### src/rtl/call_stack_pkg.sv
// Shared types for the call/return stack controller: FSM states and the reserved frame index.
package call_stack_pkg;

  typedef enum logic [2:0] {
    S_IDLE,
    S_PUSH,
    S_POP_SETUP,
    S_POP,
    S_DONE
  } state_t;

  localparam int unsigned RSVD_FRAME = 0;

endpackage

### src/rtl/call_stack_pc_mem.sv
// Return-PC storage: DEPTH entries indexed 1..DEPTH, synchronous write and synchronous read.
module call_stack_pc_mem
  import call_stack_pkg::*;
#(
  parameter int unsigned PC_WIDTH = 5,
  parameter int unsigned DEPTH    = 16
) (
  input  logic                clk,
  input  logic                i_we,
  input  logic [PC_WIDTH-1:0] i_waddr,
  input  logic [PC_WIDTH-1:0] i_wdata,
  input  logic                i_re,
  input  logic [PC_WIDTH-1:0] i_raddr,
  output logic [PC_WIDTH-1:0] o_rdata
);

  logic [PC_WIDTH-1:0] r_mem [1:DEPTH];

  always_ff @(posedge clk) begin
    if (i_we && (i_waddr != PC_WIDTH'(RSVD_FRAME))) r_mem[i_waddr] <= i_wdata;
    if (i_re) o_rdata <= r_mem[i_raddr];
  end

endmodule

### src/rtl/call_stack_ctrl.sv
// CALL/RET sequencer: drives register-file stack strobes/pointer and keeps the return-PC stack.
module call_stack_ctrl
  import call_stack_pkg::*;
#(
  parameter int unsigned PC_WIDTH = 5,
  parameter int unsigned DEPTH    = 16
) (
  input  logic                         clk,
  input  logic                         rst_n,
  input  logic                         call_req,
  input  logic [PC_WIDTH-1:0]          call_ret_pc,
  input  logic                         ret_req,
  input  logic                         clr_err,
  output logic                         rf_stack_push,
  output logic                         rf_stack_pop,
  output logic [PC_WIDTH-1:0]          rf_stack_pointer,
  output logic                         call_done,
  output logic                         ret_done,
  output logic [PC_WIDTH-1:0]          ret_pc,
  output logic                         busy,
  output logic                         overflow,
  output logic                         underflow,
  output logic [$clog2(DEPTH+1)-1:0]   depth
);

  localparam int unsigned DW = $clog2(DEPTH + 1);

  state_t              r_state;
  logic [DW-1:0]       r_depth;
  logic [PC_WIDTH-1:0] r_ptr;
  logic [PC_WIDTH-1:0] r_pc_lat;
  logic [PC_WIDTH-1:0] r_ret_pc;
  logic                r_push;
  logic                r_pop;
  logic                r_call_done;
  logic                r_ret_done;
  logic                r_ovf;
  logic                r_unf;

  logic [PC_WIDTH-1:0] w_depth_pc;
  logic [PC_WIDTH-1:0] w_depth_up;
  logic [PC_WIDTH-1:0] w_rd_data;
  logic                w_full;
  logic                w_empty;

  assign w_depth_pc = PC_WIDTH'(r_depth);
  assign w_depth_up = w_depth_pc + PC_WIDTH'(1);
  assign w_full     = (r_depth == DW'(DEPTH));
  assign w_empty    = (r_depth == '0);

  call_stack_pc_mem #(
    .PC_WIDTH (PC_WIDTH),
    .DEPTH    (DEPTH)
  ) u_pc_mem (
    .clk     (clk),
    .i_we    (r_state == S_PUSH),
    .i_waddr (w_depth_up),
    .i_wdata (r_pc_lat),
    .i_re    (r_state == S_POP_SETUP),
    .i_raddr (w_depth_pc),
    .o_rdata (w_rd_data)
  );

  // Pointer is registered, so each branch loads the value for the state being entered.
  always_ff @(posedge clk or negedge rst_n) begin
    if (!rst_n) begin
      r_state     <= S_IDLE;
      r_depth     <= '0;
      r_ptr       <= PC_WIDTH'(RSVD_FRAME);
      r_pc_lat    <= '0;
      r_ret_pc    <= '0;
      r_push      <= 1'b0;
      r_pop       <= 1'b0;
      r_call_done <= 1'b0;
      r_ret_done  <= 1'b0;
      r_ovf       <= 1'b0;
      r_unf       <= 1'b0;
    end else begin
      // Clear first so a fault raised in the same cycle takes precedence.
      if (clr_err) begin
        r_ovf <= 1'b0;
        r_unf <= 1'b0;
      end
      case (r_state)
        S_IDLE: begin
          r_ptr <= w_depth_up;
          if (call_req) begin
            if (!w_full) begin
              r_pc_lat <= call_ret_pc;
              r_push   <= 1'b1;
              r_state  <= S_PUSH;
            end else begin
              r_ovf       <= 1'b1;
              r_call_done <= 1'b1;
              r_state     <= S_DONE;
            end
          end else if (ret_req) begin
            if (!w_empty) begin
              r_ptr   <= w_depth_pc;
              r_state <= S_POP_SETUP;
            end else begin
              r_unf      <= 1'b1;
              r_ret_done <= 1'b1;
              r_state    <= S_DONE;
            end
          end
        end
        S_PUSH: begin
          r_push      <= 1'b0;
          r_depth     <= r_depth + DW'(1);
          r_ptr       <= w_depth_up + PC_WIDTH'(1);
          r_call_done <= 1'b1;
          r_state     <= S_DONE;
        end
        S_POP_SETUP: begin
          r_pop   <= 1'b1;
          r_ptr   <= w_depth_pc;
          r_state <= S_POP;
        end
        S_POP: begin
          r_pop      <= 1'b0;
          r_depth    <= r_depth - DW'(1);
          r_ptr      <= w_depth_pc;
          r_ret_pc   <= w_rd_data;
          r_ret_done <= 1'b1;
          r_state    <= S_DONE;
        end
        S_DONE: begin
          r_call_done <= 1'b0;
          r_ret_done  <= 1'b0;
          r_ptr       <= w_depth_up;
          r_state     <= S_IDLE;
        end
        default: r_state <= S_IDLE;
      endcase
    end
  end

  assign rf_stack_push    = r_push;
  assign rf_stack_pop     = r_pop;
  assign rf_stack_pointer = r_ptr;
  assign call_done        = r_call_done;
  assign ret_done         = r_ret_done;
  assign ret_pc           = r_ret_pc;
  assign busy             = (r_state != S_IDLE);
  assign overflow         = r_ovf;
  assign underflow        = r_unf;
  assign depth            = r_depth;

endmodule

### config.mk
export PLATFORM = ihp-sg13g2
export DESIGN_NAME = call_stack_ctrl
export DESIGN_NICKNAME = d
export VERILOG_FILES = /design/src/rtl/call_stack_pkg.sv /design/src/rtl/call_stack_pc_mem.sv /design/src/rtl/call_stack_ctrl.sv
export SDC_FILE = /design/constraint.sdc
export NUM_CORES = 1
export LEC_CHECK = 0
export BUFFER_PORTS_ARGS = -buffer_cell sg13g2_buf_2
export CORE_UTILIZATION = 60
export CTS_BUF_LIST = sg13g2_buf_4 sg13g2_buf_8
export DETAILED_ROUTE_END_ITERATION = 16
export GPL_TIMING_DRIVEN = 0
export PLACE_DENSITY = 0.88
export SYNTH_ARGS = -nofsm -noshare
export SYNTH_HDL_FRONTEND = slang
export SYNTH_SLANG_ARGS = --single-unit
### constraint.sdc
create_clock -name clk -period 1.48 [get_ports clk]
set_input_delay 0.296 -clock clk [delete_from_list [all_inputs] [get_ports clk]]
set_output_delay 0.296 -clock clk [all_outputs]
set_load 0.1 [all_outputs]
Word-level counts from Yosys, hierarchy flattened
Memories as Yosys holds them, arrays and structs flattened. A register that Yosys moved wholly into a read port is not among the register bits. Cells that the tools add are included.

Shifts and indexed selects: 0. $mul: 0. $add $sub $neg: 3. Magnitude comparators: 0. Reductions and logical operators: 17. Div/mod/pow operators: 0. Bitwise logic cells: 1. Equality and inequality tests: 12. Multiplexer cells: 32.

Operators with widths (number): $pmux W5 S4 (1); $mux W1 (18); $mux W5 (3); $mux W3 (4); $ne A2 B2 Y1 const B (6); $add A5 B1 Y5 const B (2); $pmux W5 S2 (1); $pmux W3 S3 (1); $reduce_and A3 Y1 (3); $reduce_bool A3 Y1 (3); $eq A3 B2 Y1 const B (2); $pmux W1 S3 (2); $reduce_bool A2 Y1 (3); $eq A5 B5 Y1 const B (1); $logic_not A5 Y1 (1); $reduce_bool A5 Y1 (1); $sub A5 B1 Y5 const B (1); $pmux W1 S2 (2); $reduce_and A4 Y1 (1); $reduce_bool A4 Y1 (1); $reduce_or A2 Y1 (2); $eq A3 B1 Y1 const B (1); $eq A3 B3 Y1 const B (1); $logic_not A3 Y1 (1); other kinds (3) (3).

Bits in registers: 29. Latch bits: 0. Memories kept: 1. Bits in read-only memories: 0. Bits in writable memories: 80.

Memory list: u_pc_mem.r_mem (depth 16, width 5, rd ports 1, clocked after memory_dff 1, wr ports 1, RTL line call_stack_pc_mem.sv:17) `logic [PC_WIDTH-1:0] r_mem [1:DEPTH];`.

Logic depth before layout (Yosys ltp)
Gate-level depths: netlist of run 1.

Word-level depth: 5. Mapped depth: 7. Gate-level depth less buffers: 5.

By module
From an unflattened synthesis of run 1, not the netlist that was laid out.

Cell total of the unflattened synthesis: 413. Area total of the unflattened synthesis: 9991.6 um^2.

By module, submodules not included: call_stack_pc_mem (seq. area each 4164.0 um^2, area each 7170.5 um^2, times used 1, cells each 250); call_stack_ctrl (seq. area each 1420.7 um^2, area each 2821.1 um^2, times used 1, cells each 163).

Least setup slack after synthesis of run 1
No wires, ideal clock.

Path kind: register to register. From: register r_depth[0], in the netlist depth[0]. To: register u_pc_mem.o_rdata[0], read port of u_pc_mem.r_mem. Buffers on the path: 2. Data required time: 1358 ps. Data arrival time: 1463 ps. Clock period less this slack: 1584 ps. Stages on the path, launching flop included: 6. Path slack: -104 ps. Path through: dfrbpq_1 buf_4 buf_2 mux4_1 mux4_1 mux2_1.

RTL lines: from (decl) (RTL line call_stack_ctrl.sv:29) `logic [DW-1:0] r_depth;`; from (signal assigned) (RTL line call_stack_ctrl.sv:110) `r_depth <= r_depth + DW'(1);`; from (signal assigned) (RTL line call_stack_ctrl.sv:122) `r_depth <= r_depth - DW'(1);`; to (decl) (RTL line call_stack_pc_mem.sv:14) `output logic [PC_WIDTH-1:0] o_rdata`.

Final worst setup path of run 1
From: register r_depth[2], in the netlist depth[2]. To: memory u_pc_mem.r_mem[16][4].

Longest elaborated chain between the ends: 5.

RTL lines: $add A5 B1 Y5 (*) (RTL line call_stack_ctrl.sv:47) `assign w_depth_up = w_depth_pc + PC_WIDTH'(1);`; $reduce_bool A5 Y1 (RTL line call_stack_pc_mem.sv:20) `if (i_we && (i_waddr != PC_WIDTH'(RSVD_FRAME))) r_mem[i_waddr] <= i_wdata;`; $logic_and A1 B1 Y1 (RTL line call_stack_pc_mem.sv:20); $mux W1 (RTL line call_stack_pc_mem.sv:20); $mux W1 (not written as such) (RTL line call_stack_pc_mem.sv:20); to (decl) (RTL line call_stack_pc_mem.sv:17).

Every way passes the cells marked *; elsewhere a longest branch is shown, timed or not.

==> run summary, run 1 <==
The sequential share of power is 0.449. The timing-limited maximum frequency came out at 669.5 MHz. The worst clock skew is 7.832 ps. The cell that appears most often on the critical path is sg13g2_buf_8. The number of rows created at floorplan is 33. The Metal2 global-route usage is 0.2838. The most frequent standard cell in the layout excluding fill and tap cells is sg13g2_dfrbpq_1. The total of max-cap violations came out at 0. The cell area after technology mapping came out at 10130 um^2. The synthesized area per cell is 22.26 um^2.

The checks that failed: max-fanout violations, negative setup slack. The required time reported for the critical path endpoint came out at 1790 ps. Of the total power, the share spent switching nets is 0.3177. The synthesis-to-finish area growth is 21.77%.

The number of optimization iterations in the first detailed-route pass came out at 5. The final instance area came out at 12330 um^2. The critical path contains buffers and inverters numbering 4 combined. The worst setup path is launched from a flip-flop. The later-pin clock latency in the skew report came out at 440 ps.

In the routed layout, each cell is associated on average with a via count of 6.563. TritonCTS built the clock tree. The number of global-route vias before repair is 4380. The average wire per standard cell came out at 31.97 um.

The family with the most delay on the worst path is buffers and inverters. The top fanout value on the critical path came out at 8. The number of fill cells in the layout came out at 570. After synthesis, the largest family of logic cells by area is multiplexers.

The leakage power summed over all cells is 0.3432 uW. The utilization after layout is 0.7627. The area share of and/or/nand/nor cells after synthesis came out at 0.09568. The count of synthesis-stage warnings from yosys came out at 1. The share of the yosys chip area belonging to registers came out at 0.5515. The critical setup path kind is flip-flop to flip-flop.

The global router's overall resource usage came out at 0.1088. The routed layout has 4338 vias. The initial antenna violation count came out at 0. The final routed DRC violation total is 0. The number of hold violations in the final report came out at 0. In this run, synthesis produced a sequential element count of 114. Clock-pin slew was measured on the worst setup and hold paths at 40 ps. The global-route wire length before repair came out at 32030 um. The relative contribution of combinational cells to total power is 0.365. The vertical die dimension came out at 164.9 um. The minimum period implied by the final worst setup slack is 1494 ps.

For this floorplan the total number of well-tap instances is 0. The horizontal die dimension is 164.9 um. The total power density per cell area is 1142 nW/um^2. Counting distinct cell types in the post-synthesis netlist gives 31. The type of the tightest min-delay check is input port to flip-flop.

The multiplexer share of the synthesized area is 0.2374. The number of max-slew violations in the final report came out at 0. The layout cell share with drive strength beyond 1 is 0.2118. In the global route stage, Metal3 resource usage came out at 0.1577. The antenna diode instance count came out at 0.

The delay of the slowest cell on the worst path is 260 ps. The top-level port count is 32. The cell count after synthesis came out at 455. The number of buffer cells added on primary ports is 30. The global route total overflow came out at 0. Routability-driven placement finished with a final weighted congestion of 0.4713. For this run, the post-layout net count is 659.

The area of the core region came out at 16170 um^2. Once routing completed, OpenROAD measured the worst setup slack at -13.60 ps. VDD sags by at most 32.80 mV. The floorplan step defined a die boundary enclosing 27200 um^2. The clock sink count is 114. Walking the worst path, the cells encountered are buf_8 > buf_2 > buf_1 > nand2_1 > nor3_2 > buf_8 > mux2_1. STA classifies the critical path endpoint as a flip-flop.

The data arrival time of the worst path came out at 1810 ps. The number of clock buffers added by TritonCTS is 49. Detailed placement finished with a half-perimeter wire length of 14280 um. The internal power contribution came out at 9610 uW. The synthesized-area fraction occupied by ao, oa, aoi and oai cells is 0.05785. Dividing the final minimum period by the clock period gives 1.009. For this run, global-route usage on Metal4 was measured as 0.008252. The total of endpoints with negative setup slack in the final report is 5. The top cell types in the final layout, fill and taps aside, are 112 x sg13g2_dfrbpq_1, 100 x sg13g2_mux2_1, 85 x sg13g2_tiehi.

The slew at the pin closest to its max-slew limit is 314.5 ps. The maximum level of the CTS H-tree came out at 5. The clock tree root driver cell is sg13g2_buf_4.

The number of hold-repair buffers added at the cts stage is 0. The number of DRC markers in iteration 0 is 354. Metal2 is the most crowded layer. The flow ran to the end, but the final reports show violations. Entering global routing, the biggest net connects 17 pins.

Summed over all layers, the routed wires come to 21130 um. The clock tree buffer depth is 3. The power dissipated by switching net loads came out at 4474 uW. The clock share of power is 0.187. OpenSTA, run right after detailed placement, puts the worst setup slack at -363.9 ps. The starting density of the core came out at 0.6264.

The largest individual stage delay along the critical path comes from the cell sg13g2_nand2_1. The instance area after placement came out at 11180 um^2. The worst slew margin relative to its limit came out at 0.8746.

In this run the remaining antenna-violating nets after routing total 0. The number of max-fanout violations in the final report is 1. The xor/xnor share of the synthesized area is 0.01003.
[worst paths after layout]
path	startpoint	end	slack (ps)	cells after the start
max	depth[2]$_DFFE_PN0P_	u_pc_mem.r_mem[16][4]$_DFFE_PP_	-10	7
min	call_ret_pc[0]	r_pc_lat[0]$_DFFE_PN0P_	50	2
max reg2reg	depth[2]$_DFFE_PN0P_	u_pc_mem.r_mem[16][4]$_DFFE_PP_	-10	7
min reg2reg	call_done$_DFFE_PN0P_	call_done$_DFFE_PN0P_	300	2
max in group asynchronous	rst_n	ret_done$_DFFE_PN0P_	780	4
min in group asynchronous	rst_n	underflow$_DFF_PN0_	230	2
[final cells by class]
class,count,area [um^2],area share
sequential,114,5588,0.4532
multi-input combinational,290,4104,0.3328
clock buffer,49,856.4,0.06945
tie,85,616.9,0.05003
timing repair buffer,59,600.6,0.04870
buffer,38,406.4,0.03296
inverter,12,81.65,0.006622
clock inverter,14,76.20,0.006180
[logic make-up after synthesis]
| kind of cell | Yosys count |
|---|---|
| mux | 116 |
| compound gates | 59 |
| buf+inv | 50 |
| xor+xnor | 7 |
| other cells | 1 |
| flops | 114 |
| simple gates | 108 |
[power groups by stage]
stage                     clock network [uW]  logic [uW]  registers, uW
final                                   2630        5130           6320
after global routing                    2790        5420           6410
after CTS                               2620        4930           6310
after detailed placement                   0        4790           6330
after global placement                     0        4540           6280
after floorplan                            0        2880           6970
[through the flow]
stage / total power [uW] / hold slack (ps) / instances / TNS [ps]
2_1_floorplan: 9849 / 279.8 / 539 / 0
6_report: 14080 / 52.87 / 661 / -51.17
4_1_cts: 13850 / 45.43 / 661 / -248.5
5_1_grt: 14620 / 13.01 / 661 / -445.9
3_5_place_dp: 11130 / 281.9 / 593 / -3417
3_3_place_gp: 10820 / 279.9 / 569 / 0
[per-layer routing]
metal / routed length, um / up-vias / part of all wire
Metal1: - / 2033 / -
Metal3: 8577 / 236 / 0.41
Metal2: 10840 / 2059 / 0.51
Metal5: 35 / - / 0.0017
Metal4: 1684 / 10 / 0.080
[worst register-to-register path, stage by stage (launching register included)]
cell             delay (ps)
sg13g2_dfrbpq_1         210
sg13g2_buf_8             90
sg13g2_buf_2            100
sg13g2_buf_1            230
sg13g2_nand2_1          260
sg13g2_nor3_2           200
sg13g2_buf_8            130
sg13g2_mux2_1           160
[Yosys cell counts (all sizes together)]
library cell    n  area share
nor4            3      0.0054
mux2          101        0.18
nand3          12       0.011
nor2           25       0.019
xnor2           7       0.010
dfrbpq        114        0.55
or2             2      0.0018
a21oi          21       0.019
tiehi           1     0.00072
nand2          28       0.022
nor3           13       0.014
nor2b           6      0.0057
and2            9      0.0081
inv            12      0.0077
a21o            3      0.0038
mux4           15       0.056
buf            38       0.039
a22oi           7      0.0075
a221oi          5      0.0072
o21ai          23       0.021
nand2b         10      0.0090
[sequential cells by signal (all words and copies together) (netlist names), 3 cells and up]
register and flops:
ret_pc 5, u_pc_mem.r_mem 80, r_pc_lat 5, r_state 3, depth 5, u_pc_mem.o_rdata 5
rf_stack_pointer 5
[what timing repair did]
action	in CTS	in global routing
pin swaps	4	0
setup endpoints to repair	43	48
resized for setup	12	16
setup buffers	5	0
hold endpoints to repair	0	0
(Power assumes the default switching activity.)
==> inputs of run 2 (changes only) <==
--- a/config.mk
+++ b/config.mk
@@ -10,6 +10,7 @@
 export CTS_BUF_LIST = sg13g2_buf_4 sg13g2_buf_8
 export DETAILED_ROUTE_END_ITERATION = 16
 export GPL_TIMING_DRIVEN = 0
+export HOLD_SLACK_MARGIN = 0.03
 export PLACE_DENSITY = 0.88
 export SYNTH_ARGS = -nofsm -noshare
 export SYNTH_HDL_FRONTEND = slang
==> constraint.sdc (replaced) <==
create_clock -name clk -period 1.88 [get_ports clk]
set_input_delay 0.376 -clock clk [delete_from_list [all_inputs] [get_ports clk]]
set_output_delay 0.376 -clock clk [all_outputs]
set_load 0.1 [all_outputs]
==> run 2 against run 1 <==
The flow finishes with violations (max-fanout violations). Wire length shrank 1.8%. Register-to-register slack gained 130 ps. Final cell count shrank 0.61%. Global-route usage shrank 0.29 points. Worst hold slack gained 96 ps. First-iteration DRC count shrank 18%. Largest power group unchanged.
==> run summary, run 2 (synthesis results as in run 1) <==
The flow ran to the end, but the final reports show violations. The final reports fail on max-fanout violations. Traced cell by cell, the critical path runs through buf_2 > buf_8 > buf_1 > buf_2 > buf_1 > nor4_2 > mux2_1. The horizontal die dimension is 164.9 um.

In the layout the commonest cells are 114 x sg13g2_dfrbpq_1, 101 x sg13g2_mux2_1, 85 x sg13g2_tiehi. The worst path needs 1769 ps of the cycle, external delays included. For this design, the slowest cell found on the critical path is sg13g2_nor4_2. The startpoint identified for the worst hold timing path is call_ret_pc[0]. The sum of Metal4 wire segment lengths after detailed routing came out at 1265 um. The worst setup path is of the flip-flop to flip-flop kind.

The critical path contains buffers and inverters numbering 5 combined. The number of buffer cells added on primary ports is 30. The sum of net half-perimeters after detailed placement came out at 14640 um. In this run, post-CTS hold repair placed 0 buffers. CTS placed an instance of sg13g2_buf_4 at the clock tree root. The clock tree buffer depth is 3.

The die covers 27200 um^2. For hold timing, the worst endpoint is r_pc_lat[0]$_DFFE_PN0P_. Ranked by flip-flop count, first place goes to u_pc_mem.r_mem. The top-level port count came out at 32. The endpoint type of the worst setup path is a flip-flop. The timing-limited maximum frequency came out at 565.4 MHz. The number of vias per cell came out at 6.416. In this design, the largest share of critical-path delay is due to buffers and inverters. The total of endpoints with negative setup slack in the final report is 0. The synthesis-to-finish area growth is 19.98%. In this run the critical register-to-register path is captured at u_pc_mem.r_mem[13][2]$_DFFE_PP_. The worst register-to-register path begins at depth[1]$_DFFE_PN0P_. After filler insertion, the fill cell instance count of the layout stands at 631. The worst clock skew is 15.16 ps.

The peak supply drop is 15.60 mV. The delay of the slowest cell on the worst path is 420 ps. The total length of routed wires came out at 20760 um. The total power density per cell area came out at 901.2 nW/um^2. The maximum level of the CTS H-tree came out at 5. The depth of the most critical reg-to-reg path came out at 7. The remaining number of nets flagged by the antenna check after routing is 0. Setup repair after global routing left no endpoint under its margin. In the post-route analysis, the smallest setup slack over all paths is 111.5 ps. At the placement stage, the worst setup path has a slack of 32.21 ps. The wire length on Metal2 came out at 10720 um.

The global router's overall resource usage is 0.1059. TritonCTS built the clock tree. The starting density of the core is 0.6264. The total CTS buffers came out at 49.

The path class of the tightest hold or removal check is input port to flip-flop. The vertical die dimension came out at 164.9 um. The final-layout setup total negative slack came out at 0 ps. The number of max-slew violations in the final report is 0.

The top fanout value on the critical path came out at 8. The number of DRC markers in iteration 0 came out at 291. For this run, the post-layout net count is 655. At the end of routability-driven placement, the weighted congestion stood at 0.4900.

In this run the register-to-register setup slack is 110 ps. For the pin with the worst max-slew slack, the measured transition is 427.5 ps. The layout cell share with drive strength beyond 1 came out at 0.1872. The global-route wire length before repair came out at 31510 um. Max-cap violations in this run came to 0.

The design received a total of 0 well taps at floorplan. Of the available clock period, the critical path in the final layout requires 0.9407. The leakage power summed over all cells came out at 0.3417 uW. The worst slew margin relative to its limit is 0.8295. The number of hold violations in the final report came out at 0. The pin count of the biggest net entering global routing came out at 17.

The via total after detailed routing is 4215. The number of optimization iterations in the first detailed-route pass is 5. The number of max-fanout violations in the final report is 1. The initial antenna violation count is 0. The number of global-route vias before repair came out at 4286. The average wire per standard cell is 31.60 um. The kind of start point of the critical path is a flip-flop.

CTS saw 114 sinks. The worst hold path depth came out at 2. The routed wire length on Metal3 came out at 8749 um. The global route total overflow came out at 0. Leaving out fill and tap cells, the most frequent cell in the layout is sg13g2_dfrbpq_1. The number of rows created at floorplan is 33. The number of antenna diodes in the final layout is 0. The data arrival time of the worst path is 2070 ps. The register with the most flip-flops in the layout has 80 of them.

For the worst-skew pair, the clock arrives at the later sink with an insertion delay of 420 ps. The final routed DRC violation total is 0. The total area inside the core boundary comes to 16170 um^2. The clock edge transition at the registers on the reported setup and hold paths came out at 40 ps. The required time reported for the critical path endpoint came out at 2180 ps.
## run 2: changes by cell type in the layout (fill, tap and decap cells not counted), sizes merged
| cell | change |
|---|---|
| buf | -4 |
## run 2: layer usage
layer	part of all wire	track usage	vias to the layer above
Metal2	0.52	0.2715	1969
Metal1	-	-	2034
Metal3	0.42	0.1588	210
Metal5	0.0013	0	-
Metal4	0.061	0.006063	2
## run 2: stage by stage
stage | util | instance area (um^2) | total power, uW | hold WS [ps] | instances
after detailed placement | 0.6917 | 11180 | 8767 | 294.3 | 593
after CTS | 0.7495 | 12120 | 10880 | 133.3 | 656
final | 0.7515 | 12150 | 10950 | 148.6 | 657
after global placement | 0.6809 | 11010 | 8514 | 281.5 | 569
after global routing | 0.7515 | 12150 | 11380 | 109.1 | 657
after floorplan | - | 10740 | 7751 | 279.8 | 539
## run 2: where the power goes
| group | internal [uW] | switching [uW] |
|---|---|---|
| clock network | 1280 | 796 |
| logic | 1560 | 2340 |
| registers | 4620 | 345 |
| total | 7460 | 3480 |
## run 2: final cells by class
cell class,count,area (um^2),area share
tie cells,85,616.9,0.05078
inverters,12,79.83,0.006571
multi-input cells,290,4068,0.3348
repair buffers,55,471.7,0.03883
clock buffers,49,856.4,0.07049
clock inverters,14,76.20,0.006272
flip-flops and latches,114,5585,0.4597
plain buffers,38,395.5,0.03256
## run 2: worst max path at each step
stage,start,endpoint,slack [ps],depth (start not counted)
finish,depth[1]$_DFFE_PN0P_,u_pc_mem.r_mem[13][2]$_DFFE_PP_,110,7
global route,depth[1]$_DFFE_PN0P_,u_pc_mem.r_mem[13][0]$_DFFE_PP_,20,7
CTS,depth[2]$_DFFE_PN0P_,u_pc_mem.r_mem[16][4]$_DFFE_PP_,20,7
detailed placement,depth[0]$_DFFE_PN0P_,u_pc_mem.o_rdata[0]$_DFFE_PP_,30,7
global placement,r_state[0]$_DFFE_PN0P_,u_pc_mem.r_mem[13][1]$_DFFE_PP_,500,4
floorplan,depth[0]$_DFFE_PN0P_,u_pc_mem.o_rdata[0]$_DFFE_PP_,300,5
## run 2: worst reg2reg max path, stage by stage (launching register included)
cell and delay [ps]:
sg13g2_dfrbpq_1 180, sg13g2_buf_2 100, sg13g2_buf_8 80, sg13g2_buf_1 210, sg13g2_buf_2 180, sg13g2_buf_1 220, sg13g2_nor4_2 430, sg13g2_mux2_1 250
## run 2: timing repair
item | in CTS | in global routing
setup endpoints to repair | 1 | 7
setup buffers | 0 | 1
gates resized for setup | 1 | 2
pin swaps | 0 | 1
==> inputs of run 3 (changes only) <==
--- a/config.mk
+++ b/config.mk
@@ -6,12 +6,14 @@
 export NUM_CORES = 1
 export LEC_CHECK = 0
 export BUFFER_PORTS_ARGS = -buffer_cell sg13g2_buf_2
-export CORE_UTILIZATION = 60
+export CELL_PAD_IN_SITES_DETAIL_PLACEMENT = 1
+export CELL_PAD_IN_SITES_GLOBAL_PLACEMENT = 2
+export CORE_UTILIZATION = 49
 export CTS_BUF_LIST = sg13g2_buf_4 sg13g2_buf_8
 export DETAILED_ROUTE_END_ITERATION = 16
 export GPL_TIMING_DRIVEN = 0
 export HOLD_SLACK_MARGIN = 0.03
-export PLACE_DENSITY = 0.88
+export PLACE_DENSITY = 0.95
 export SYNTH_ARGS = -nofsm -noshare
 export SYNTH_HDL_FRONTEND = slang
 export SYNTH_SLANG_ARGS = --single-unit
==> constraint.sdc (replaced) <==
create_clock -name clk -period 1.88 [get_ports clk]
set_input_delay 0.282 -clock clk [delete_from_list [all_inputs] [get_ports clk]]
set_output_delay 0.282 -clock clk [all_outputs]
set_load 0.1 [all_outputs]
==> run 3 against run 2 <==
Critical path depth is the same. Flip-flop and latch count is the same. Power grew 6.6%. Global-route usage shrank 1.0 points. Count of clock-buffer cells in the layout is the same. Fmax grew 1.3%. Worst setup slack gained 22 ps. Non-clock buffer count is the same. Clock skew shrank 9.6 ps. Sequential power is essentially flat. Design area grew 2.4%. The flow still finishes with violations (max-fanout violations). Via count shrank 1.9%.
==> run summary, run 3 (synthesis results as in run 1) <==
The critical path goes through buf_2 > buf_8 > buf_1 > buf_2 > buf_1 > nor4_2 > mux2_1. The number of hold-repair buffers added at the cts stage came out at 0. The floorplan step set the die height to 178.8 um. Across the run, the number of max-cap violations was 0. Measured against its own limit, the worst slew margin works out to 0.8046. The peak supply drop came out at 21.00 mV.

The number of flip-flops in the largest register came out at 80. Routability-driven placement finished with a final weighted congestion of 0.4398. The top fanout value on the critical path is 8.

The pin count of the biggest net entering global routing is 17. The analysis attributes to cell leakage a power of 0.4942 uW. Global routing finished with a remaining overflow of 0. The number of global-route vias before repair is 4479.

The data arrival time of the worst path came out at 1920 ps. In this design, the largest share of critical-path delay is due to buffers and inverters. The total of endpoints with negative setup slack in the final report came out at 0. The number of buffer and inverter stages on the critical path is 5.

The number of hold violations in the final report is 0. The top-level port count is 32. The slew at the pin closest to its max-slew limit is 489.9 ps. The later-pin clock latency in the skew report is 300 ps. The type of the tightest min-delay check is input port to flip-flop. The first detailed-routing pass took 4 iterations. The routed design has 21520 um of wire. The clock net in this run drives a total of 114 sinks. STA puts the critical path data required time at 2060 ps. The clock edge transition at the registers on the reported setup and hold paths came out at 20 ps. Dividing the detail-routed via count by the number of cells gives 6.291. The horizontal die dimension came out at 178.8 um. TritonCTS built the clock tree. The count of nets left with antenna violations once routing finished came out at 0.

The final routed DRC violation total is 0. The starting density of the core came out at 0.5062. The top cell types in the final layout, fill and taps aside, are 114 x sg13g2_dfrbpq_1, 101 x sg13g2_mux2_1, 85 x sg13g2_tiehi. Among all stages on the critical path, the largest delay is contributed by sg13g2_nor4_2. For this block, the via count after detailed routing is 4133. For this run, the slowest stage of the critical path takes 420 ps.

The post-route clock period utilization came out at 0.9289. The final reports fail on max-fanout violations. The critical setup path kind is flip-flop to flip-flop.

The number of rows created at floorplan is 37. The initial antenna violation count came out at 0. The root buffer cell chosen for the clock tree is sg13g2_buf_8.

The clock tree buffer depth is 3. Of the cells placed in the final design, the portion with a size suffix greater than 1 is 0.1857. Leaving out fill and tap cells, the most frequent cell in the layout is sg13g2_dfrbpq_1. The global router's overall resource usage is 0.09541. Input and output buffers added on the ports amount to 30. The final layout net count came out at 655. The area of the core region came out at 20010 um^2. The antenna diode instance count is 0. The synthesis-to-finish area growth came out at 22.86%. The number of well taps is 0.

The floorplan step defined a die boundary enclosing 31950 um^2. The total power draw is 11670 uW. The number of max-fanout violations in the final report is 1. The sum of net half-perimeters after detailed placement is 15530 um. The global-route wire length before repair came out at 33570 um.

The minimum period implied by the final worst setup slack came out at 1746 ps. STA classifies the critical path startpoint as a flip-flop. For this block, the initial DRC count from the detailed router was 230. The final-layout setup total negative slack is 0 ps.

u_pc_mem.r_mem holds more flip-flops than any other register. STA classifies the critical path endpoint as a flip-flop. The number of max-slew violations in the final report is 0. The flow ran to the end, but the final reports show violations. In this run, CTS created clock tree buffers numbering 49. Setup repair after global routing left no endpoint under its margin. The average wire per standard cell came out at 32.76 um.

The maximum level of the CTS H-tree is 5. Clock skew on the completed layout was measured at 5.550 ps. The number of fill cells in the layout came out at 1194. Power spread over the standard cell area amounts to 938.0 nW/um^2. Timing would allow up to 572.6 MHz.
-- run 3: timing repair --
item                       CTS  global route
setup buffers                0             1
resized for setup            0             2
hold endpoints to repair     0             0
setup endpoints to repair    0             6
-- run 3: final cells by class --
cell class,count,area (um^2),area share
Multi-Input combinational cell,290,4061,0.3264
Tie cell,85,616.9,0.04958
Clock inverter,14,76.20,0.006125
Inverter,12,79.83,0.006417
Buffer,38,395.5,0.03179
Sequential cell,114,5585,0.4489
Clock buffer,49,1156,0.09290
Timing Repair Buffer,55,471.7,0.03792
-- run 3: stage by stage --
stage / util / area, um^2 / hold slack, ps / cells / setup WS [ps]
final: 0.6219 / 12440 / 176.6 / 657 / 133.6
after global routing: 0.6219 / 12440 / 155.9 / 657 / 21.38
after CTS: 0.6205 / 12410 / 164.9 / 656 / 60.41
after detailed placement: 0.5590 / 11180 / 286.2 / 593 / 67.92
after global placement: 0.5502 / 11010 / 278.7 / 569 / 472.7
after floorplan: - / 10740 / 279.8 / 539 / 295.6
-- run 3: metal layers --
metal / GRT usage / routed length (um) / up-vias / share of wire
Metal1: - / - / 2023 / -
Metal5: 0 / 0 / - / 0
Metal2: 0.2396 / 11210 / 2010 / 0.52
Metal3: 0.1495 / 9558 / 100 / 0.44
Metal4: 0.001839 / 759 / 0 / 0.035
-- run 3: path summary, 6_finish.rpt --
path / slack, ps / startpoint / cells after the start / end
max: 130 / depth[1]$_DFFE_PN0P_ / 7 / u_pc_mem.r_mem[13][4]$_DFFE_PP_
min: 180 / call_ret_pc[4] / 2 / r_pc_lat[4]$_DFFE_PN0P_
min reg2reg: 290 / overflow$_DFF_PN0_ / 2 / overflow$_DFF_PN0_
min in group asynchronous: 340 / rst_n / 2 / r_pc_lat[3]$_DFFE_PN0P_
max reg2reg: 130 / depth[1]$_DFFE_PN0P_ / 7 / u_pc_mem.r_mem[13][4]$_DFFE_PP_
max in group asynchronous: 1080 / rst_n / 4 / r_state[0]$_DFFE_PN0P_
-- run 3: worst register-to-register path, delay by kind of cell, from the launching register on --
family        cells  stage delay (ps)
simple gates      1              420
mux               1              240
flops             1              180
buf+inv           5              780
-- run 3: power by group --
part | switching (uW) | internal, uW
registers | 340 | 4630
logic | 2310 | 1550
clock network | 907 | 1920
